===== config.mk =====
export PLATFORM = asap7
export DESIGN_NAME = seq_shifter
export DESIGN_NICKNAME = d
export VERILOG_FILES = /design/src/rtl/seq_shifter.sv
export SDC_FILE = /design/constraint.sdc
export NUM_CORES = 1
export LEC_CHECK = 0
export BUFFER_PORTS_ARGS = -buffer_cell BUFx2_ASAP7_75t_R
export CAP_MARGIN = 20
export CELL_PAD_IN_SITES_DETAIL_PLACEMENT = 2
export CELL_PAD_IN_SITES_GLOBAL_PLACEMENT = 2
export CORE_MARGIN = 1
export CORE_UTILIZATION = 34
export CORNER = WC
export CTS_CLUSTER_SIZE = 12
export DETAILED_ROUTE_END_ITERATION = 16
export GPL_ROUTABILITY_DRIVEN = 0
export PLACE_DENSITY_LB_ADDON = 0.15
export SETUP_SLACK_MARGIN = 30.0
export SLEW_MARGIN = 30
export SYNTH_ARGS = -nofsm -noshare
export SYNTH_HDL_FRONTEND = slang
export SYNTH_SLANG_ARGS = --single-unit
export TNS_END_PERCENT = 20

===== constraint.sdc =====
# times in ps, capacitances in fF
create_clock -name clk -period 360 [get_ports clk]
set_input_delay 72 -clock clk [delete_from_list [all_inputs] [get_ports clk]]
set_output_delay 72 -clock clk [all_outputs]
set_load 0.5 [all_outputs]

===== src/rtl/seq_shifter.sv =====
// Sequential barrel-free shifter: one bit per cycle, valid/ready on both sides.
// Optional rotate support is enabled by defining SEQ_SHIFTER_ROTATE_EN (adds port rot).
module seq_shifter #(
   parameter int unsigned WIDTH = 32,
   parameter int unsigned SHW   = $clog2(WIDTH)
) (
   input  logic             clk,
   input  logic             rst_n,
   input  logic             in_valid,
   output logic             in_ready,
   input  logic [WIDTH-1:0] x,
   input  logic [SHW-1:0]   shamt,
   input  logic             dir,
   input  logic             arith,
`ifdef SEQ_SHIFTER_ROTATE_EN
   input  logic             rot,
`endif
   output logic             out_valid,
   input  logic             out_ready,
   output logic [WIDTH-1:0] z,
   output logic             busy
);

   typedef enum logic [1:0] {
      IDLE  = 2'd0,
      SHIFT = 2'd1,
      DONE  = 2'd2
   } state_t;

   state_t           state;
   logic [WIDTH-1:0] data_q;
   logic [SHW-1:0]   cnt_q;
   logic             dir_q;
   logic             arith_q;
`ifdef SEQ_SHIFTER_ROTATE_EN
   logic             rot_q;
`endif

   logic             fill_c;
   logic [WIDTH-1:0] step_c;

   // Single-bit shift of the data register; during an arithmetic right shift
   // the MSB always still holds the latched sign bit, so it is reused as fill.
   always_comb begin
      fill_c = 1'b0;
      step_c = data_q;
      if (dir_q) begin
`ifdef SEQ_SHIFTER_ROTATE_EN
         fill_c = rot_q ? data_q[WIDTH-1] : 1'b0;
`else
         fill_c = 1'b0;
`endif
         step_c = {data_q[WIDTH-2:0], fill_c};
      end else begin
`ifdef SEQ_SHIFTER_ROTATE_EN
         fill_c = rot_q ? data_q[0] : (arith_q & data_q[WIDTH-1]);
`else
         fill_c = arith_q & data_q[WIDTH-1];
`endif
         step_c = {fill_c, data_q[WIDTH-1:1]};
      end
   end

   // Control FSM with registered handshake outputs.
   always_ff @(posedge clk or negedge rst_n) begin
      if (!rst_n) begin
         state     <= IDLE;
         in_ready  <= 1'b1;
         out_valid <= 1'b0;
         busy      <= 1'b0;
         z         <= '0;
         data_q    <= '0;
         cnt_q     <= '0;
         dir_q     <= 1'b0;
         arith_q   <= 1'b0;
`ifdef SEQ_SHIFTER_ROTATE_EN
         rot_q     <= 1'b0;
`endif
      end else begin
         case (state)
            IDLE: begin
               if (in_valid) begin
                  data_q   <= x;
                  cnt_q    <= shamt;
                  dir_q    <= dir;
                  arith_q  <= arith;
`ifdef SEQ_SHIFTER_ROTATE_EN
                  rot_q    <= rot;
`endif
                  in_ready <= 1'b0;
                  busy     <= 1'b1;
                  if (shamt == '0) begin
                     state     <= DONE;
                     z         <= x;
                     out_valid <= 1'b1;
                  end else begin
                     state <= SHIFT;
                  end
               end
            end
            SHIFT: begin
               data_q <= step_c;
               cnt_q  <= cnt_q - SHW'(1);
               if (cnt_q == SHW'(1)) begin
                  state     <= DONE;
                  z         <= step_c;
                  out_valid <= 1'b1;
               end
            end
            DONE: begin
               if (out_ready) begin
                  state     <= IDLE;
                  out_valid <= 1'b0;
                  busy      <= 1'b0;
                  in_ready  <= 1'b1;
               end
            end
            default: begin
               state     <= IDLE;
               out_valid <= 1'b0;
               busy      <= 1'b0;
               in_ready  <= 1'b1;
            end
         endcase
      end
   end

endmodule


---- Yosys cells after proc, flatten, opt, wreduce, memory -nomap -nowiden ----
Cells that the tools add are included.
storage, ports and cells
  RAM bits ................................ 0
  bits of input ports ..................... 43
  output and inout bits ................... 35
  logic and storage cells ................. 52
  latch bits .............................. 0
  memories kept ........................... 0
  register bits after elaboration ......... 76
  memory bits (read-only) ................. 0
operators by class
  $add $sub $neg .......................... 1
  equal/unequal tests ..................... 7
  bitwise operators ....................... 2
  magnitude comparators ................... 0
  $mul .................................... 0
  multiplexer cells ....................... 24
  shift-type cells ........................ 0
  reduce and logical (&&, ||, !) cells .... 9
  div/mod/pow operators ................... 0
operators by type and width
  kind                   number
  $mux W32               5
  $pmux W32 S2           2
  $pmux W5 S2            1
  $pmux W1 S3            3
  $mux W2                4
  $ne A2 B2 Y1 const B   4
  $reduce_and A4 Y1      2
  $mux W1                7
  $pmux W2 S3            1
  $reduce_and A3 Y1      2
  $eq A5 B1 Y1 const B   1
  $logic_not A5 Y1       1
  $mux W5                1
  $sub A5 B1 Y5 const B  1
  $reduce_and A2 Y1      2
  $eq A2 B1 Y1 const B   1
  $eq A2 B2 Y1 const B   1
  $logic_not A2 Y1       1
  $reduce_bool A2 Y1     1
  $and A1 B1 Y1          1
  $not A1 Y1             1

---- Logic depth before layout (Yosys ltp) ----
Gate-level depths: netlist (run 1).
  depth in word-level cells ............... 4
  gate-level depth with buffers ........... 7
  mapped depth without buffers ............ 4

---- Least setup slack after synthesis (run 1) ----
Ideal clock, no wire load.
  path kind ............................... reg-to-reg
  start ................................... reg state[1]
  end ..................................... reg data_q[17]
  required time ........................... 325.8 ps
  slack ................................... -22.2 ps
  arrival time ............................ 348.0 ps
  stages on the path, launching flop included .. 6
  library setup time ...................... 34.2 ps
  buffers on the path ..................... 2
  period minus slack after synthesis ...... 382.2 ps
  cells stage by stage .................... DFFASRHQNx1 INVx1 AO21x1 BUFx3 BUFx2 OA21x2
on the way
  word-level cells in the longest chain between the ends .. 3
  elaborated cells on any way between the ends .. 6
  classes of those cells .................. eq/ne: 2; mux: 1; reduce/logical: 3
RTL lines
  what                                                          line  source
  start: declaration                                            30    state_t state;
  start signal: assignment                                      67    state <= IDLE;
  start signal: assignment                                      93    state <= DONE;
  start signal: assignment                                      97    state <= SHIFT;
  $eq A2 B1 Y1 or $logic_not A2 Y1 (tied branches)              80    case (state)
  $reduce_bool A2 Y1 (no line) or $ne A2 B2 Y1 (tied branches)  -
  $reduce_and A2 Y1 (no line)                                   -
  end signal: assignment                                        102   data_q <= step_c;
  end: declaration                                              31    logic [WIDTH-1:0] data_q;
Several ways; a longest one is shown, not always the timed one.
A chain may end at the register's enable or synchronous reset.

---- Worst setup path in the final report (run 1) ----
  start ................................... reg state[1]
  end ..................................... reg z[16]
on the way
  word-level cells in the longest chain between the ends .. 3
  elaborated cells on any way between the ends .. 8
  classes of those cells .................. eq/ne: 4; mux: 1; reduce/logical: 3
RTL lines
  what                                                          line  source
  $eq A2 B1 Y1 or $logic_not A2 Y1 (tied branches)              80
  $ne A2 B2 Y1 (no line) or $reduce_bool A2 Y1 (tied branches)  -
  $reduce_and A4 Y1 (no line)                                   -
  end signal: assignment                                        106   z <= step_c;
  end: declaration                                              20    output logic [WIDTH-1:0] z,
Several ways; a longest one is shown, not always the timed one.

==> results of run 1 <==
## worst max-delay path by stage
| stage | cells past startpoint | slack, ps | from | end |
|---|---|---|---|---|
| after global placement | 6 | -31 | shamt[4] | out_valid |
| after detailed placement | 6 | -38 | shamt[4] | out_valid |
| after floorplan | 5 | -6 | cnt_q[3] | z[26] |
| final | 6 | -17 | state[1] | z[16] |
| after global routing | 5 | -23 | state[1] | cnt_q[4] |
| after CTS | 6 | -11 | state[1] | z[16] |
## report_power, final
group          internal (mW)  switching [mW]
sequential             0.364          0.0668
clock                 0.0720          0.0649
combinational          0.464           0.373
total                  0.900           0.504
## worst max-delay path: stages, from the launching register on
cell	delay, ps
DFFASRHQNx1	129
BUFx3	47
AND4x2	31
BUFx6f	33
NOR2x2	25
BUFx6f	40
OA21x2	37
## timing repair
item,in CTS,in global routing
setup buffers,3,1
hold buffers,1,1
endpoints found under the hold margin,1,1
cloned,0,0
pin swaps,11,11
setup endpoints to repair,76,78
resized for setup,12,8
## registers in the layout, indices dropped and copies added (netlist names)
| name | cells |
|---|---|
| arith_q | 1 |
| busy | 1 |
| cnt_q | 5 |
| data_q | 32 |
| dir_q | 1 |
| in_ready | 1 |
| out_valid | 1 |
| state | 2 |
| z | 32 |
## synth_stat cells (all sizes together)
cell | number | share of area
OA211 | 2 | 0.0037
DFFASRHQN | 76 | 0.45
OAI21 | 1 | 0.0018
OR5 | 1 | 0.0018
OA21 | 112 | 0.18
NOR2 | 21 | 0.030
AO221 | 2 | 0.0046
AND3 | 8 | 0.011
AOI21 | 1 | 0.0018
AO22 | 1 | 0.0021
BUF | 37 | 0.049
NOR3 | 1 | 0.0046
OR2 | 3 | 0.0046
AND4 | 4 | 0.0071
TIEHI | 1 | 0.00069
AND2 | 3 | 0.0041
AOI22 | 1 | 0.0023
INV | 60 | 0.041
AO21 | 60 | 0.082
OAI22 | 1 | 0.0023
OR3 | 33 | 0.045
NAND2 | 50 | 0.069
## placed cells by master, fill, tap and decap left out, types with 2 or more instances in the layout
cell         instances
AND2x2               3
AND3x1               7
AND4x2               3
AO21x1              59
AO221x1              2
BUFx10               2
BUFx12f              2
BUFx2               96
BUFx3               13
BUFx4                9
BUFx4f               3
BUFx5                3
BUFx6f              10
BUFx8                2
DFFASRHQNx1         76
INVx1               56
INVx2                3
NAND2x1             50
NOR2x1              20
OA211x2              2
OA21x2             112
OR2x2                2
OR3x1               33
TIEHIx1             76
## per-stage QoR
stage,std cells,worst slack (ps),hold slack [ps]
after global routing,757,-23.23,0.06235
after CTS,755,-11.19,2.304
final,757,-16.69,8.750
after detailed placement,736,-38.43,86.69
after floorplan,554,-5.999,29.16
after global placement,736,-31.45,84.32
## layer usage
layer | vias to the layer above | part of all wire | track usage
M6 | 0 | 0 | 0
M3 | 193 | 0.50 | 0.1658
M1 | 1855 | - | -
M2 | 2794 | 0.42 | 0.1859
M5 | 0 | 0.027 | 0.02233
M7 | - | 0 | 0
M4 | 51 | 0.051 | 0.01764
## cell families (layout without fill, tap and decap cells)
kind of cell,Yosys count,after routing,share of synthesized area
AOI/OAI and AO/OA,181,181,0.2801
buffers and inverters,97,200,0.09056
DFF,76,76,0.4519
other,1,76,0.0006860
and+or+nand+nor,124,124,0.1768
## final cells by class
cell class / instances / area share
Multi-Input combinational cell: 305 / 0.3672
Sequential cell: 76 / 0.3628
Timing Repair Buffer: 125 / 0.1344
Tie cell: 76 / 0.04187
Tap cell: 100 / 0.03672
Inverter: 60 / 0.03397
Clock buffer: 15 / 0.02295
==> impl_metrics.json, run 1 <==
{
  "outcome": "complete, but fails checks",
  "violations": "negative setup slack",
  "reg2reg_to": "z[16]",
  "leakagePower_nw": 793.6,
  "tightest_slew_ps": 189.7,
  "ys_seq_area_frac": 0.4519,
  "overflow": 0,
  "worstPathMaxFanout": 13,
  "reg2regPathDepth": 6,
  "clkLatencyLatePin_ps": 92,
  "crit_path_end_kind": "flip-flop",
  "cts.sinks": 76,
  "die_x_um": 15.69,
  "setup-tns-final_ps": -570.7,
  "cp_data_required_time_ps": 424,
  "stdcell_area_um2": 79.40,
  "rsz0062_at_grt": "true",
  "rrSetupSlack_ps": -17,
  "grt_max_degree": 35,
  "arrival_ps": 441,
  "crit_type": "reg -> reg",
  "power.density_nw_per_um2": 17700,
  "cts-htree-levels": 3,
  "portBuffers": 77,
  "critPathLaunchType": "flip-flop",
  "routed_via_density": 6.464,
  "hold_path_end": "dir_q",
  "drc": 0,
  "grt_pass1_wl_um": 2529,
  "num_rows": 50,
  "place_area_um2": 76.52,
  "initial_core_util": 0.3457,
  "gr-usage-all-layers": 0.08068,
  "vias": 4893,
  "wl_per_cell_um": 2.103,
  "drv_cap": 0,
  "multi_input_area_um2": 29.16,
  "dieArea_um2": 246.3,
  "period_minus_slack_ps": 376.7,
  "drt-initial-drc-count": 95,
  "min_delay_path_depth": 2,
  "grt_pass1_vias": 5017,
  "nNetsFinal": 696,
  "clk_pin_slew_worst_paths_ps": 34,
  "seq_area_um2": 28.81,
  "reg2reg_from": "state[1]",
  "power_mw": 1.405,
  "ys_types": 28,
  "syn_area_per_cell_um2": 0.1331,
  "utilization": 0.4305,
  "period_share": 1.046,
  "ant_nets": 0,
  "peakVddDrop_v": 0.002989,
  "setup_viol": 58,
  "area_growth_pct": 24.54,
  "io_pins": 78,
  "drive_above_1_share": 0.4125,
  "cts.path.max_buffers": 2,
  "fin_ws_ps": -16.69,
  "skew_ps": 6.187,
  "finalMaxSlewViolations": 0,
  "root_buffer": "BUFx4",
  "hold_class": "in -> reg",
  "hpwl_um": 1159,
  "cts_made_buffers": 9,
  "ys_ff_latch": 76,
  "dr.pass1.iters": 4,
  "synth_cells": 479,
  "ys_warn_count": 1,
  "min_from": "dir",
  "nFillCells": 1208,
  "wl_m3_um": 799,
  "timing_hold_violations_final": 0,
  "netlist_area_um2": 63.76,
  "clock.fmax_ghz": 2.655,
  "wl_m4_um": 81,
  "slew_headroom": 0.4071,
  "die_y_um": 15.69,
  "wirelength_m2_um": 668,
  "coreArea_um2": 184.4,
  "diodes": 0,
  "wirelength_um": 1592,
  "cts_tree": "built"
}
(Power assumes the default switching activity.)
==> run 2, diff against run 1 <==
--- a/config.mk
+++ b/config.mk
@@ -5,6 +5,7 @@
 export SDC_FILE = /design/constraint.sdc
 export NUM_CORES = 1
 export LEC_CHECK = 0
+export ABC_CLOCK_PERIOD_IN_PS = 306
 export BUFFER_PORTS_ARGS = -buffer_cell BUFx2_ASAP7_75t_R
 export CAP_MARGIN = 20
 export CELL_PAD_IN_SITES_DETAIL_PLACEMENT = 2
==> constraint.sdc (replaced) <==
# times in ps, capacitances in fF
create_clock -name clk -period 306 [get_ports clk]
set_input_delay 61.2 -clock clk [delete_from_list [all_inputs] [get_ports clk]]
set_output_delay 61.2 -clock clk [all_outputs]
set_load 0.5 [all_outputs]
==> impl_metrics.json, run 2 (synthesized netlist as in run 1, its figures left out) <==
{
  "pwr-share-clk": 0.090,
  "wl_per_cell_um": 2.118,
  "drc": 0,
  "max_stage_delay_ps": 96,
  "root_buffer": "BUFx4",
  "internal-power_mw": 1.081,
  "power.density_nw_per_um2": 20900,
  "clkLatencyLatePin_ps": 93,
  "finalHoldWorstSlack_ps": 19.39,
  "reg2reg_from": "cnt_q[3]",
  "peakVddDrop_v": 0.004664,
  "fin_ws_ps": -64.32,
  "drv_cap": 0,
  "fin_cells": 765,
  "reg2regPathDepth": 6,
  "overflow": 0,
  "area_growth_pct": 26.53,
  "comb_power_share": 0.611,
  "skew_ps": 6.974,
  "slew_headroom": 0.6028,
  "grt_max_degree": 40,
  "timing_hold_violations_final": 0,
  "hpwl_um": 1188,
  "routed_via_density": 6.443,
  "crit_path_end_kind": "flip-flop",
  "gr-usage-all-layers": 0.08274,
  "rsz0062_at_grt": "true",
  "grt_pass1_vias": 5036,
  "cts_tree": "built",
  "coreArea_um2": 184.4,
  "period_minus_slack_ps": 370.3,
  "setup.worst_path.start": "cnt_q[3]",
  "arrival_ps": 457,
  "power_mw": 1.686,
  "cts.sinks": 76,
  "hold_path_end": "arith_q",
  "drt-initial-drc-count": 45,
  "finalMaxSlewViolations": 0,
  "initial_core_util": 0.3457,
  "num_rows": 50,
  "tightest_slew_ps": 127.1,
  "clock.fmax_ghz": 2.700,
  "final_common_cell": "OA21x2",
  "cts_made_buffers": 9,
  "cts-htree-levels": 3,
  "ant_nets": 0,
  "switchingPower_mw": 0.6042,
  "outcome": "complete, but fails checks",
  "reg_top3": "data_q (32), z (32), cnt_q (5)",
  "nNetsFinal": 705,
  "critPathLaunchType": "flip-flop",
  "crit_type": "reg -> reg",
  "portBuffers": 77,
  "clk_pin_slew_worst_paths_ps": 36,
  "cp_data_required_time_ps": 393,
  "period_share": 1.210,
  "min_from": "arith",
  "grt_pass1_wl_um": 2590,
  "preCtsSetupSlack_ps": -69.10,
  "setup_viol": 77,
  "rrSetupSlack_ps": -64,
  "die_x_um": 15.69,
  "vias": 4929,
  "die_y_um": 15.69,
  "dr.pass1.iters": 2,
  "worstPathMaxFanout": 17,
  "reg2reg_to": "z[17]",
  "drive_above_1_share": 0.4226,
  "cts.path.max_buffers": 2,
  "dp_cells": 743,
  "diodes": 0,
  "crit_chain": "AND4x2, AND4x2, BUFx3, NOR2x2, BUFx6f, OA21x2",
  "cp_slowest_cell": "DFFASRHQNx1",
  "cpMostUsedCell": "AND4x2",
  "wirelength_um": 1620,
  "leakagePower_nw": 822.4,
  "min_delay_path_depth": 3,
  "violations": "negative setup slack",
  "power.share.switching": 0.3585,
  "final_cell_mix": "OA21x2, DFFASRHQNx1, TIEHIx1",
  "io_pins": 78,
  "hold_class": "in -> reg",
  "dieArea_um2": 246.3,
  "p_seq_frac": 0.300
}
[run 2: cell types whose count changed in the layout (fill, tap and decap cells not counted), sizes merged]
cell  delta
INV      +1
BUF      +7
[run 2: layout make-up]
cell class / instances / area (um2)
Sequential cell: 76 / 28.81
Tie cell: 76 / 3.324
Fill cell: 1235 / 103.8
Tap cell: 100 / 2.916
Multi-Input combinational cell: 305 / 29.29
Clock buffer: 13 / 1.545
Timing Repair Buffer: 134 / 12.04
Clock inverter: 1 / 0.07290
Inverter: 60 / 2.668
[run 2: power groups by stage]
stage / logic [mW] / clock network, mW / registers [mW]
floorplan: 0.810 / 0 / 0.504
global placement: 0.983 / 0 / 0.510
detailed placement: 0.995 / 0 / 0.512
CTS: 1.03 / 0.155 / 0.506
global route: 1.09 / 0.161 / 0.513
finish: 1.03 / 0.152 / 0.505
[run 2: layer usage]
metal | vias to the layer above | GRT usage | wire length (um)
M1 | 1872 | - | -
M2 | 2830 | 0.1932 | 698
M3 | 180 | 0.1680 | 801
M4 | 47 | 0.02245 | 84
M5 | 0 | 0.01817 | 36
M6 | 0 | 0 | 0
M7 | - | 0 | 0
[run 2: what timing repair did]
action | in CTS | in global routing
gates resized for setup | 41 | 4
pin swaps | 6 | 9
setup endpoints to repair | 111 | 111
endpoints found under the hold margin | 21 | 1
hold buffers | 4 | 1
setup buffers | 1 | 2
[run 2: worst max-delay path, delay by kind of cell (launching register included)]
family                 cells  cell delay, ps
flip-flops                 1              96
AO/OA/AOI/OAI              1              43
buffers and inverters      2              74
AND/OR/NAND/NOR            3             144
[run 2: stage by stage]
stage	utilization	TNS [ps]	area, um2
global route	0.4374	-4770	80.67
floorplan	-	-3645	67.59
detailed placement	0.4207	-3843	77.59
CTS	0.4353	-3612	80.29
finish	0.4374	-3834	80.67
global placement	0.4207	-3699	77.59
[run 2: worst max path at each step]
| stage | cells past startpoint | to | slack (ps) |
|---|---|---|---|
| 2_1_floorplan | 5 | z[26] | -60 |
| 3_3_place_gp | 6 | z[16] | -66 |
| 3_5_place_dp | 6 | z[8] | -69 |
| 4_1_cts | 5 | out_valid | -63 |
| 5_1_grt | 6 | z[17] | -72 |
| 6_report | 6 | z[17] | -64 |
==> run 3, diff against run 2 <==
--- a/config.mk
+++ b/config.mk
@@ -16,7 +16,7 @@
 export CTS_CLUSTER_SIZE = 12
 export DETAILED_ROUTE_END_ITERATION = 16
 export GPL_ROUTABILITY_DRIVEN = 0
-export PLACE_DENSITY_LB_ADDON = 0.15
+export PLACE_DENSITY_LB_ADDON = 0.12
 export SETUP_SLACK_MARGIN = 30.0
 export SLEW_MARGIN = 30
 export SYNTH_ARGS = -nofsm -noshare
==> impl_metrics.json, run 3 (synthesized netlist as in run 1, its figures left out) <==
{
  "outcome": "complete, but fails checks",
  "violations": "negative setup slack",
  "routed_via_density": 6.417,
  "path_delay_family": "buffers and inverters",
  "initial_core_util": 0.3457,
  "power_mw": 1.759,
  "rrSetupSlack_ps": -71,
  "grt_max_degree": 28,
  "reg2reg_to": "z[14]",
  "diodes": 0,
  "finalMaxSlewViolations": 0,
  "die_x_um": 15.69,
  "peakVddDrop_v": 0.004208,
  "crit_path_end_kind": "flip-flop",
  "rsz0062_at_grt": "true",
  "fin_ws_ps": -70.70,
  "clk_pin_slew_worst_paths_ps": 38,
  "gr-usage-all-layers": 0.08356,
  "area_growth_pct": 31.05,
  "wl_per_cell_um": 2.124,
  "drv_cap": 0,
  "root_buffer": "BUFx4",
  "timing_hold_violations_final": 0,
  "setup_viol": 77,
  "power.density_nw_per_um2": 21050,
  "internal-power_mw": 1.133,
  "cts-htree-levels": 3,
  "num_rows": 50,
  "crit_cells": 7,
  "drt-initial-drc-count": 97,
  "clkLatencyLatePin_ps": 94,
  "period_share": 1.231,
  "cp_slowest_cell": "DFFASRHQNx1",
  "power.share.switching": 0.3555,
  "max_stage_delay_ps": 99,
  "skew_ps": 7.819,
  "cts_made_buffers": 9,
  "vias": 5037,
  "crit_chain": "BUFx3, BUFx3, AND4x2, BUFx6f, NOR2x2, BUFx6f, OA21x2",
  "clock.fmax_ghz": 2.655,
  "wirelength_um": 1667,
  "die_y_um": 15.69,
  "drc": 0,
  "coreArea_um2": 184.4,
  "switchingPower_mw": 0.6253,
  "crit_type": "reg -> reg",
  "worstPathMaxFanout": 7,
  "period_minus_slack_ps": 376.7,
  "hold_class": "in -> async",
  "io_pins": 78,
  "reg2regPathDepth": 7,
  "ant_nets": 0,
  "comb_power_share": 0.630,
  "grt_pass1_vias": 5135,
  "cts_tree": "built",
  "dieArea_um2": 246.3,
  "p_seq_frac": 0.288,
  "portBuffers": 77,
  "final_common_cell": "OA21x2",
  "pwr-share-clk": 0.083,
  "leakagePower_nw": 895.6,
  "utilization": 0.4530,
  "hpwl_um": 1190,
  "cts.sinks": 76,
  "critPathLaunchType": "flip-flop",
  "drive_above_1_share": 0.4453,
  "nNetsFinal": 724,
  "cp_data_required_time_ps": 370,
  "tightest_slew_ps": 118.5,
  "reg_top3": "data_q (32), z (32), cnt_q (5)",
  "overflow": 0,
  "crit_buf_inv": 4,
  "grt_pass1_wl_um": 2595,
  "cts.path.max_buffers": 2,
  "dr.pass1.iters": 3,
  "final_cell_mix": "OA21x2, DFFASRHQNx1, TIEHIx1",
  "arrival_ps": 441,
  "reg2reg_from": "state[1]",
  "slew_headroom": 0.6297
}
run 3: changes by cell type in the layout (fill, tap and decap cells not counted), sizes merged:
cell / previous run / this run
BUF: 147 / 167
run 3: how the worst max path moves through the flow:
stage	start	endpoint
2_1_floorplan	cnt_q[3]	z[26]
3_3_place_gp	shamt[4]	z[17]
3_5_place_dp	shamt[4]	z[18]
4_1_cts	state[1]	z[14]
5_1_grt	state[1]	z[14]
6_report	state[1]	z[14]
run 3: timing repair:
action	in CTS	in global routing
hold buffers	3	1
pin swaps	28	4
setup buffers	7	2
cloned	7	0
hold endpoints to repair	25	6
endpoints found under the setup margin	111	111
resized for setup	77	10
run 3: layer usage:
| metal | GRT usage | up-vias | wire (um) |
|---|---|---|---|
| M7 | 0 | - | 0 |
| M6 | 0 | 0 | 0 |
| M5 | 0.02683 | 0 | 57 |
| M4 | 0.01684 | 57 | 82 |
| M3 | 0.1805 | 185 | 854 |
| M2 | 0.1799 | 2884 | 673 |
| M1 | - | 1911 | - |
run 3: stage by stage:
step	hold slack [ps]	worst slack [ps]	setup TNS, ps	area (um2)	std cells
floorplan	18.36	-60.00	-3645	67.59	554
global placement	85.49	-71.74	-4367	78.06	750
detailed placement	86.73	-81.31	-4758	78.06	750
CTS	0.9003	-64.96	-4149	82.92	782
global route	16.06	-76.29	-5163	83.56	785
finish	23.00	-70.70	-4375	83.56	785
run 3: cell type report:
| type | instances | area (um2) |
|---|---|---|
| repair buffers | 153 | 14.77 |
| flip-flops and latches | 76 | 28.81 |
| tie cells | 76 | 3.324 |
| clock inverters | 1 | 0.08748 |
| multi-input cells | 305 | 29.41 |
| well taps | 100 | 2.916 |
| clock buffers | 14 | 1.487 |
| inverters | 60 | 2.756 |
| fillers | 1261 | 100.9 |
run 3: power by group through the flow:
stage / clock, mW / sequential, mW / combinational [mW]
2_1_floorplan: 0 / 0.504 / 0.810
3_3_place_gp: 0 / 0.511 / 0.992
3_5_place_dp: 0 / 0.514 / 1.01
4_1_cts: 0.149 / 0.506 / 1.10
5_1_grt: 0.155 / 0.513 / 1.16
6_report: 0.146 / 0.506 / 1.11
run 3: tightest hold or removal path, delay by kind of cell:
kind	cells	cell delay [ps]
buffers and inverters	3	107
